File: src/rtl/aes_round_ctrl.sv
// Iterative AES-128 encryption sequencer around one shared round datapath.
// Accepts a plaintext block, runs NR+1 datapath passes, returns ciphertext.
//
// Ports:
//   clock, reset          rising-edge clock, async active-low reset
//   key_ready             expanded key table valid, gates acceptance
//   in_valid/in_ready     plaintext handshake, in_data[127:120] = byte 0
//   out_valid/out_ready   ciphertext handshake, out_data held until taken
//   rnd_state/index/mode  drive the round datapath (0 ADDKEY, 1 FULL, 2 FINAL)
//   rnd_result            combinational datapath result
//   busy                  high whenever the sequencer is not idle
module aes_round_ctrl #(
    parameter int NB = 4,
    parameter int NR = 10
) (
    input  logic             clock,
    input  logic             reset,
    input  logic             key_ready,
    input  logic             in_valid,
    output logic             in_ready,
    input  logic [32*NB-1:0] in_data,
    output logic             out_valid,
    input  logic             out_ready,
    output logic [32*NB-1:0] out_data,
    output logic [32*NB-1:0] rnd_state,
    output logic [3:0]       rnd_index,
    output logic [1:0]       rnd_mode,
    input  logic [32*NB-1:0] rnd_result,
    output logic             busy
);

    localparam int W = 32 * NB;

    localparam logic [3:0] LAST_FULL = 4'(NR - 1);
    localparam logic [3:0] FINAL_IDX = 4'(NR);

    localparam logic [1:0] MODE_ADDKEY = 2'd0;
    localparam logic [1:0] MODE_FULL   = 2'd1;
    localparam logic [1:0] MODE_FINAL  = 2'd2;

    typedef enum logic [2:0] {
        S_IDLE,
        S_INIT,
        S_ROUND,
        S_FINAL,
        S_DONE
    } fsm_t;

    fsm_t         fsm_q, fsm_d;
    logic [W-1:0] state_q, state_d;
    logic [W-1:0] out_q, out_d;
    logic [3:0]   cnt_q, cnt_d;

    always_ff @(posedge clock or negedge reset) begin
        if (!reset) begin
            fsm_q   <= S_IDLE;
            state_q <= '0;
            out_q   <= '0;
            cnt_q   <= 4'd0;
        end else begin
            fsm_q   <= fsm_d;
            state_q <= state_d;
            out_q   <= out_d;
            cnt_q   <= cnt_d;
        end
    end

    always_comb begin
        fsm_d     = fsm_q;
        state_d   = state_q;
        out_d     = out_q;
        cnt_d     = cnt_q;
        rnd_mode  = MODE_ADDKEY;
        rnd_index = 4'd0;
        in_ready  = 1'b0;
        out_valid = 1'b0;

        unique case (fsm_q)
            S_IDLE: begin
                // reset gates in_ready so nothing looks acceptable while held
                in_ready = key_ready & reset;
                if (in_valid && key_ready && reset) begin
                    state_d = in_data;
                    cnt_d   = 4'd0;
                    fsm_d   = S_INIT;
                end
            end
            S_INIT: begin
                rnd_mode  = MODE_ADDKEY;
                rnd_index = 4'd0;
                state_d   = rnd_result;
                cnt_d     = 4'd1;
                fsm_d     = S_ROUND;
            end
            S_ROUND: begin
                rnd_mode  = MODE_FULL;
                rnd_index = cnt_q;
                state_d   = rnd_result;
                cnt_d     = cnt_q + 4'd1;
                if (cnt_q == LAST_FULL) begin
                    fsm_d = S_FINAL;
                end
            end
            S_FINAL: begin
                rnd_mode  = MODE_FINAL;
                rnd_index = FINAL_IDX;
                out_d     = rnd_result;
                fsm_d     = S_DONE;
            end
            S_DONE: begin
                out_valid = 1'b1;
                if (out_ready) begin
                    fsm_d = S_IDLE;
                end
            end
            default: begin
                fsm_d = S_IDLE;
            end
        endcase
    end

    assign out_data  = out_q;
    assign rnd_state = state_q;
    assign busy      = (fsm_q != S_IDLE);

endmodule

File: config.mk
export PLATFORM = ihp-sg13g2
export DESIGN_NAME = aes_round_ctrl
export DESIGN_NICKNAME = d
export VERILOG_FILES = /design/src/rtl/aes_round_ctrl.sv
export SDC_FILE = /design/constraint.sdc
export NUM_CORES = 1
export LEC_CHECK = 0
export BUFFER_PORTS_ARGS = -buffer_cell sg13g2_buf_2
export CORE_AREA = 30 30 249 252
export DETAILED_ROUTE_END_ITERATION = 12
export DIE_AREA = 0 0 279 282
export GPL_ROUTABILITY_DRIVEN = 0
export PLACE_DENSITY = 0.85
export SLEW_MARGIN = 25
export SYNTH_ARGS = -nofsm -noshare
export SYNTH_HDL_FRONTEND = slang
export SYNTH_SLANG_ARGS = --single-unit
File: constraint.sdc
create_clock -name clock -period 1.2 [get_ports clock]
set_clock_uncertainty 0.15 [all_clocks]
set_input_delay 0.06 -clock clock [delete_from_list [all_inputs] [get_ports clock]]
set_output_delay 0.06 -clock clock [all_outputs]
set_load 0.01 [all_outputs]
# Yosys cells after proc, flatten, opt, wreduce, memory -nomap -nowiden
# Cells that the tools add are included.
[word_totals]
regBits = 263
in_bits = 261
output_inout_bits = 265
wordCells = 36
[classes]
add_sub_neg = 1
n_eq_ne = 8
mux = 12
bitwise = 1
reduce_logical = 10
[op_table]
columns = ["cell", "n"]
rows = [
  ["case mux 128 bit (2 select lines)", 1],
  ["two-way mux 128 bit", 1],
  ["case mux 3 bit (5 select lines)", 1],
  ["case mux 4 bit (3 select lines)", 1],
  ["two-way mux 3 bit", 3],
  ["case mux 4 bit (2 select lines)", 1],
  ["equality test 3 x 2 -> 1 bit (second input constant)", 2],
  ["inequality test 2 bit (second input constant)", 3],
  ["nonzero test 3 bit", 2],
  ["adder 4 x 1 -> 4 bit (second input constant)", 1],
  ["equality test 4 bit (second input constant)", 1],
  ["two-way mux 4 bit", 1],
  ["case mux 2 bit (2 select lines)", 1],
  ["AND reduction 2 bit", 2],
  ["equality test 3 x 1 -> 1 bit (second input constant)", 1],
  ["equality test 3 bit (second input constant)", 1],
  ["zero test 3 bit", 1],
  ["AND reduction 3 bit", 1],
  ["logical AND 1 bit", 2],
  ["two-way mux 1 bit", 2],
  ["nonzero test 2 bit", 1],
  ["OR reduction 2 bit", 1],
  ["AND 1 bit", 1],
]

# Logic depth before layout (Yosys ltp)
# Gate-level depths: netlist of the first run.
[depth]
word_depth = 4
ltp_mapped = 8
mapped_depth_nobuf = 5

# Worst setup path after synthesis of the first run
# OpenSTA, ideal clock, no wires.
[synth_timing]
path_kind = "register -> register"
start = "register fsm_q[0]"
end = "register out_q[58] (netlist: out_data[58])"
setup_time_ns = 0.118
arrival_time_ns = 0.873
required_time_ns = 0.932
setup_slack_ns = 0.059
stages_incl_launch_ff = 8
n_path_buf = 4
period_less_slack_ns = 1.141
path_cell_list = "dfrbpq_1 > buf_4 > nor2b_1 > nand2_1 > buf_2 > buf_4 > buf_2 > mux2_1"
[synth_via]
elab_chain_cells = 1
[synth_rtl]
columns = ["item", "line_no", "source"]
rows = [
  ["start, declared", "49", "fsm_t fsm_q, fsm_d;"],
  ["start signal, assigned", "61", "fsm_q <= fsm_d;"],
  ["equality test 3 x 2 -> 1 bit", "78", "unique case (fsm_q)"],
  ["end signal, assigned", "63", "out_q <= out_d;"],
  ["end, declared", "51", "logic [W-1:0] out_q, out_d;"],
]
# No other way between the ends.
# A chain may end at the register's enable or synchronous reset.

# Final worst setup path of the first run
[layout_timing]
start = "register fsm_q[1]"
end = "register state_q[40] (netlist: rnd_state[40])"
[layout_via]
elab_chain_cells = 4
elab_cells_between_ends = 8
cone_classes = "eq/ne: 3; mux: 1; reduce/logical: 4"
[layout_rtl]
columns = ["item", "line_no", "source"]
rows = [
  ["equality test 3 x 2 -> 1 bit / equality test 3 x 1 -> 1 bit (equally long branches)", "78", ""],
  ["OR reduction 2 bit (no source line)", "--", ""],
  ["nonzero test 2 bit (no source line)", "--", ""],
  ["AND reduction 2 bit (no source line)", "--", ""],
  ["end signal, assigned", "62", "state_q <= state_d;"],
  ["end, declared", "50", "logic [W-1:0] state_q, state_d;"],
]
# Several ways; a longest one is shown, not always the timed one.

==> results.md, run 1 <==
* Run status: finished, violations left
* Failing checks: setup timing
* Clk pin slew, worst setup/hold paths at 0.03 ns
* Total Power at 52.2 mW
* P per Cell Area at 1340 mW/mm2
* Die Width at 279 um
* Placed instance area at 0.0276 mm2
* Largest net degree at the start of global routing at 9
* Sequential area share after synthesis at 61.9%
* YS warnings at 1
* HP Class: primary input to asynchronous set/reset pin
* Worst hold margin at 0.0310 ns
* WP data arrival at 1.43 ns
* Setup CP Type: register to register
* Sink Count at 263
* VDD IR-drop max at 48800 uV
* # Taps at 0
* Final min period at 1.44 ns
* CTS H-Tree Depth at 3
* # nets final at 2325
* HPWL after detailed placement at 55400 um
* Drt wl/cell at 48.2 um
* Initial core utilization at 43.5%
* Mapped Cells at 1022
* TritonCTS clock tree: built
* Library cells used by synthesis at 23
* Crit path launch type: register
* Setup Viol. Count Final at 250
* Cell area after synthesis at 0.0208 mm2
* Max-fanout violation count at 0
* # rows at 58
* Vias at 14200
* Vias per cell at 6.87
* Fill cells at 1315
* Placed Cells at 1692
* Final hold violations at 0
* Max-cap violations at 0
* Root buf cell: buf_8
* Post-layout util at 81.0%
* Synthesis-stage register bit count at 263
* Crit path required time at 1.19 ns
* Core Area at 0.0479 mm2
* IO Port Bufs at 525
* Die area at 0.0787 mm2
* Die H at 282 um
* Primary FF master, synth: dfrbpq_1
* Multi-input combinational cell area at 0.00773 mm2
* Cts bufs inserted at 42
* Total gr overflow at 0
* Vias in the first global route at 13300
* Avg Cell Area, Syn at 20.4 um2
* Setup_tns at -20.00 ns
* Clk buf depth at 3
* Drt total wl at 99700 um
* Slew margin rel. at 88.1%
* Pins Over Slew Limit at 0
* Finished Cell Area at 0.0388 mm2
* Post-route DRC at 0
* GRT Total Usage at 14.2%
* First DRT Iteration DRCs at 1285
* Worst slack, placed at -0.219 ns
* Crit end category: register
* Area growth syn-to-layout at 86.4%
* RSZ-0062 raised after global routing: yes
* Final WS setup at -0.236 ns
* R2R cell count at 9
* Fmax at 697 MHz
* Initial antenna violation count at 1
* Syn_nets at 1283
* Top Ports at 526
* TritonRoute pass-1 iters at 5
* Worst-path fanout max at 8
* Tightest Pin Transition at 0.298 ns
* Share of post-route cells with drive strength above 1 at 44.2%
* Reg-to-reg setup timing slack at -0.24 ns
* Final std cells w/o fill at 2071
* Final period util at 120%
* Antenna-violating nets left at 0
* First-pass GRT wire length at 123000 um
* P_leak at 1150 nW
* Clock Latency Late Sink at 0.30 ns
* Register area at 0.0129 mm2
## path summary, 6_finish.rpt
kind                          startpoint       endpoint
max                             fsm_q[1]  rnd_state[40]
min                                reset   out_data[27]
min in group clock             key_ready       fsm_q[0]
max in group asynchronous          reset  rnd_state[37]
min reg2reg                rnd_state[97]  rnd_state[97]
max reg2reg                     fsm_q[1]  rnd_state[40]
## cells in the mapped netlist, types with 4 or more instances
cell | count | area (um2)
buf_4 | 9 | 131
mux2_1 | 129 | 2340
and2_1 | 130 | 1180
o21ai_1 | 133 | 1210
inv_1 | 5 | 27.2
buf_1 | 25 | 181
nand2_1 | 134 | 973
a21o_1 | 6 | 76.2
buf_2 | 36 | 327
a21oi_1 | 130 | 1180
buf_8 | 6 | 142
nor2_1 | 4 | 29.0
dfrbpq_1 | 263 | 12900
## registers in the layout, summed over array words and instances (netlist names)
register,flops
fsm_q,3
out_data,128
rnd_state,128
cnt_q,4
## where the power goes
part / switching [mW] / internal [mW] / total, mW
clock network: 2.95 / 5.38 / 8.33
logic: 10.6 / 13.2 / 23.8
registers: 2.17 / 17.9 / 20.0
total: 15.7 / 36.4 / 52.2
## critical path: stages (launching register included)
cell,delay (ns)
dfrbpq_2,0.20
buf_8,0.08
a21o_1,0.12
a21o_1,0.15
buf_8,0.11
buf_16,0.08
buf_16,0.08
buf_16,0.07
buf_16,0.07
o21ai_1,0.15
## timing repair
action | 4_1_cts | 5_1_grt
hold endpoints to repair | 258 | 0
pin swaps | 80 | 91
hold buffers | 258 | 0
setup buffers | 47 | 43
gates resized for setup | 226 | 257
setup endpoints to repair | 222 | 257
## per-layer routing
layer | wire length, um | GRT usage [%] | up-vias | part of all wire (%)
Metal3 | 38600 | 20.0 | 1268 | 39
Metal5 | 164 | 0 | - | 0.16
Metal4 | 11100 | 1.78 | 27 | 11
Metal1 | - | - | 5816 | -
Metal2 | 49900 | 36.6 | 7126 | 50
## area by class of cell
class | count | share of cell area, %
Antenna cell | 1 | 0.0140
Clock buffer | 49 | 5.23
Clock inverter | 1 | 0.0140
Inverter | 6 | 0.154
Multi-Input combinational cell | 677 | 19.9
Sequential cell | 263 | 33.2
Timing Repair Buffer | 1074 | 41.4
## cell usage in the layout (no fill, tap or decap), drive strengths merged
cell type    netlist  layout
a21o               6       6
a21oi            130     130
and2             130     130
and3               1       1
antennanp          0       1
buf               76     865
dfrbpq           263     263
dlygate4sd3        0     258
inv                6       7
mux2             129     129
nand2            135     135
nand2b             1       1
nand3              2       2
nor2               4       4
nor2b              1       1
nor3               2       2
o21ai            133     133
or3                1       1
xnor2              2       2
## logic make-up after synthesis
group | count (synthesis) | share of synthesized area (%)
multiplexers | 129 | 11.2
buffers and inverters | 82 | 3.91
AO/OA/AOI/OAI | 269 | 11.8
flip-flops | 263 | 61.9
XOR/XNOR | 2 | 0.140
AND/OR/NAND/NOR | 277 | 11.0
(Power assumes the default switching activity.)
==> run 2, diff against run 1 <==
--- a/config.mk
+++ b/config.mk
@@ -5,12 +5,13 @@
 export SDC_FILE = /design/constraint.sdc
 export NUM_CORES = 1
 export LEC_CHECK = 0
+export ABC_AREA = 1
 export BUFFER_PORTS_ARGS = -buffer_cell sg13g2_buf_2
-export CORE_AREA = 30 30 249 252
+export CORE_AREA = 30 30 261 264
 export DETAILED_ROUTE_END_ITERATION = 12
-export DIE_AREA = 0 0 279 282
+export DIE_AREA = 0 0 291 294
 export GPL_ROUTABILITY_DRIVEN = 0
-export PLACE_DENSITY = 0.85
+export PLACE_DENSITY = 0.86
 export SLEW_MARGIN = 25
 export SYNTH_ARGS = -nofsm -noshare
 export SYNTH_HDL_FRONTEND = slang
==> results.md, run 2 <==
* Run status: finished, violations left
* Failing checks: setup timing
* Pins Over Slew Limit at 0 (unchanged)
* Setup Viol. Count Final at 177 (-29%)
* R2R cell count at 10 (+1)
* Crit end category: register
* Setup CP Type: register to register
* Finished Cell Area at 0.0395 mm2 (+1.9%)
* Syn_nets at 1563 (+22%)
* Multi-input combinational cell area at 0.0103 mm2 (+33%)
* Final std cells w/o fill at 2311 (+12%)
* P_leak at 1400 nW (+22%)
* Placed Cells at 1954 (+15%)
* Clk pin slew, worst setup/hold paths at 0.03 ns (about the same)
* Drt wl/cell at 42.7 um (-11%)
* Worst-path fanout max at 8 (unchanged)
* Setup_tns at -18.24 ns (+1.76 ns)
* WP data arrival at 1.39 ns (-0.04 ns)
* Final min period at 1.37 ns (-0.0700 ns)
* VDD IR-drop max at 38400 uV (-21%)
* Synth cell count leaders: nand2_1, nand2_2, dfrbpq_1, nand3_1, mux2_1
* Max-cap violations at 0 (unchanged)
* Most common cell after layout, fill and taps aside: buf_2
* Core Area at 0.0531 mm2 (+11%)
* CTS H-Tree Depth at 3 (unchanged)
* Top Ports at 526 (unchanged)
* TritonCTS clock tree: built
* Fill cells at 1768 (+34%)
* Clock Latency Late Sink at 0.31 ns (about the same)
* Avg Cell Area, Syn at 19.0 um2 (-6.7%)
* Synth top area cells: dfrbpq_1, nand2_2, nand2_1
* Cts bufs inserted at 42 (unchanged)
* IO Port Bufs at 525 (unchanged)
* Tightest Pin Transition at 0.320 ns (+0.0216 ns)
* Vias per cell at 6.39 (-7.1%)
* Cell area after synthesis at 0.0247 mm2 (+19%)
* Die H at 294 um (+4.3%)
* Most frequent cell after synthesis: nand2_1
* Placed instance area at 0.0300 mm2 (+8.7%)
* Final period util at 114% (-5.8 points)
* Reg-to-reg setup timing slack at -0.17 ns (+0.07 ns)
* # rows at 61 (+5.2%)
* Vias at 14800 (+3.7%)
* Initial core utilization at 46.6% (+3.1 points)
* Clk buf depth at 3 (unchanged)
* Largest area contributor in the netlist: dfrbpq_1
* Post-synth top area share at 52.1% (-9.8 points)
* # nets final at 2566 (+10%)
* Vias in the first global route at 14400 (+8.2%)
* Sink Count at 263 (unchanged)
* Sequential area share after synthesis at 52.1% (-9.8 points)
* Die Width at 291 um (+4.3%)
* Hold Path Sink: fsm_q[0]
* Root buf cell: buf_8
* Antenna-violating nets left at 0 (unchanged)
* Mapped Cells at 1302 (+27%)
* # diodes at 0 (-1)
* Total gr overflow at 0 (unchanged)
* Register area at 0.0129 mm2 (unchanged)
* Critical Path Start: fsm_q[0]
* Area growth syn-to-layout at 59.7%
* Final hold violations at 0 (unchanged)
* YS warnings at 1 (unchanged)
* Fmax at 732 MHz (+5.1%)
* First-pass GRT wire length at 130000 um (+5.7%)
* Drt total wl at 98600 um (-1.1%)
* TritonRoute pass-1 iters at 5 (unchanged)
* Die area at 0.0856 mm2 (+8.7%)
* Share of post-route cells with drive strength above 1 at 53.4% (+9.2 points)
* Initial antenna violation count at 0 (-1)
* Max-fanout violation count at 0 (unchanged)
* HPWL after detailed placement at 61600 um (+11%)
* Slew margin rel. at 87.3% (-0.86 points)
* HP Class: primary input to register
* Largest net degree at the start of global routing at 9 (unchanged)
* Library cells used by synthesis at 25 (+8.7%)
* RR Endpoint: rnd_state[47]
* Hold depth at 6
* Post-route DRC at 0 (unchanged)
* Synthesis-stage register bit count at 263 (unchanged)
* Primary FF master, synth: dfrbpq_1
* Final WS setup at -0.166 ns (+0.0700 ns)
* P per Cell Area at 1470 mW/mm2 (+9.3%)
* GRT Total Usage at 13.8% (-0.37 points)
* Commonest non-fill, non-tap cells in the layout: buf_2, nand2_2, dfrbpq_1, dlygate4sd3_1, nand2_1
* RSZ-0062 raised after global routing: yes
* First DRT Iteration DRCs at 1335 (+3.9%)
* Crit path required time at 1.23 ns (+0.04 ns)
* Crit path launch type: register
* # Taps at 0 (unchanged)
* HP Start: key_ready
* Reg-to-reg startpoint: fsm_q[0]
## run 2: cell families after synthesis
kind of cell    Yosys count  share of synthesized area, %
simple gates            801                          29.0
mux                     128                          9.39
compound gates           10                         0.410
buf+inv                 100                          9.11
flops                   263                          52.1
## run 2: how the worst max path moves through the flow
| stage | end | slack (ns) |
|---|---|---|
| after floorplan | rnd_state[112] | 0.10 |
| after global placement | rnd_state[15] | -0.03 |
| after detailed placement | out_data[7] | -0.25 |
| after CTS | rnd_index[3] | -0.11 |
| after global routing | rnd_state[16] | -0.23 |
| final | rnd_state[47] | -0.17 |
## run 2: area by class of cell
type / instances / share of cell area [%]
Sequential cell: 263 / 32.6
Multi-Input combinational cell: 939 / 26.0
Inverter: 10 / 0.188
Clock inverter: 1 / 0.0138
Clock buffer: 49 / 5.13
Timing Repair Buffer: 1049 / 36.1
## run 2: worst max-delay path, cell delays in order (launching register included)
cell and delay, ns:
dfrbpq_2 0.20, buf_1 0.09, nor3_2 0.15, buf_1 0.13
nand2_2 0.06, nand2_2 0.07, buf_16 0.11, buf_16 0.09
buf_2 0.09, nand2_2 0.05, nand2_1 0.04
## run 2: power breakdown
group	switching, mW	internal (mW)	total, mW
Sequential	2.13	18.2	20.4
Combinational	14.1	15.3	29.5
Clock	2.89	5.38	8.27
Total	19.1	39.0	58.1
## run 2: stage by stage
step           util (%)  hold WS (ns)  power (mW)  worst slack [ns]
2_1_floorplan         -       0.00701        33.4             0.102
3_3_place_gp       56.4         0.114        39.3           -0.0334
3_5_place_dp       56.4         0.118        40.1            -0.247
4_1_cts            70.9       -0.0225        52.0            -0.107
5_1_grt            74.4      0.000369        60.1            -0.234
6_report           74.4        0.0237        58.1            -0.166
## run 2: timing repair
action / 4_1_cts / 5_1_grt
setup buffers: 31 / 21
gates resized for setup: 132 / 268
pin swaps: 11 / 100
endpoints found under the setup margin: 215 / 236
hold buffers: 259 / 1
hold endpoints to repair: 260 / 2
cloned: 0 / 0
## run 2: per-layer routing
layer / vias up / wire length, um / GRT usage (%)
Metal1: 6439 / - / -
Metal2: 7277 / 49900 / 35.8
Metal4: 9 / 9790 / 1.46
Metal3: 1038 / 38800 / 19.8
Metal5: - / 45 / 0
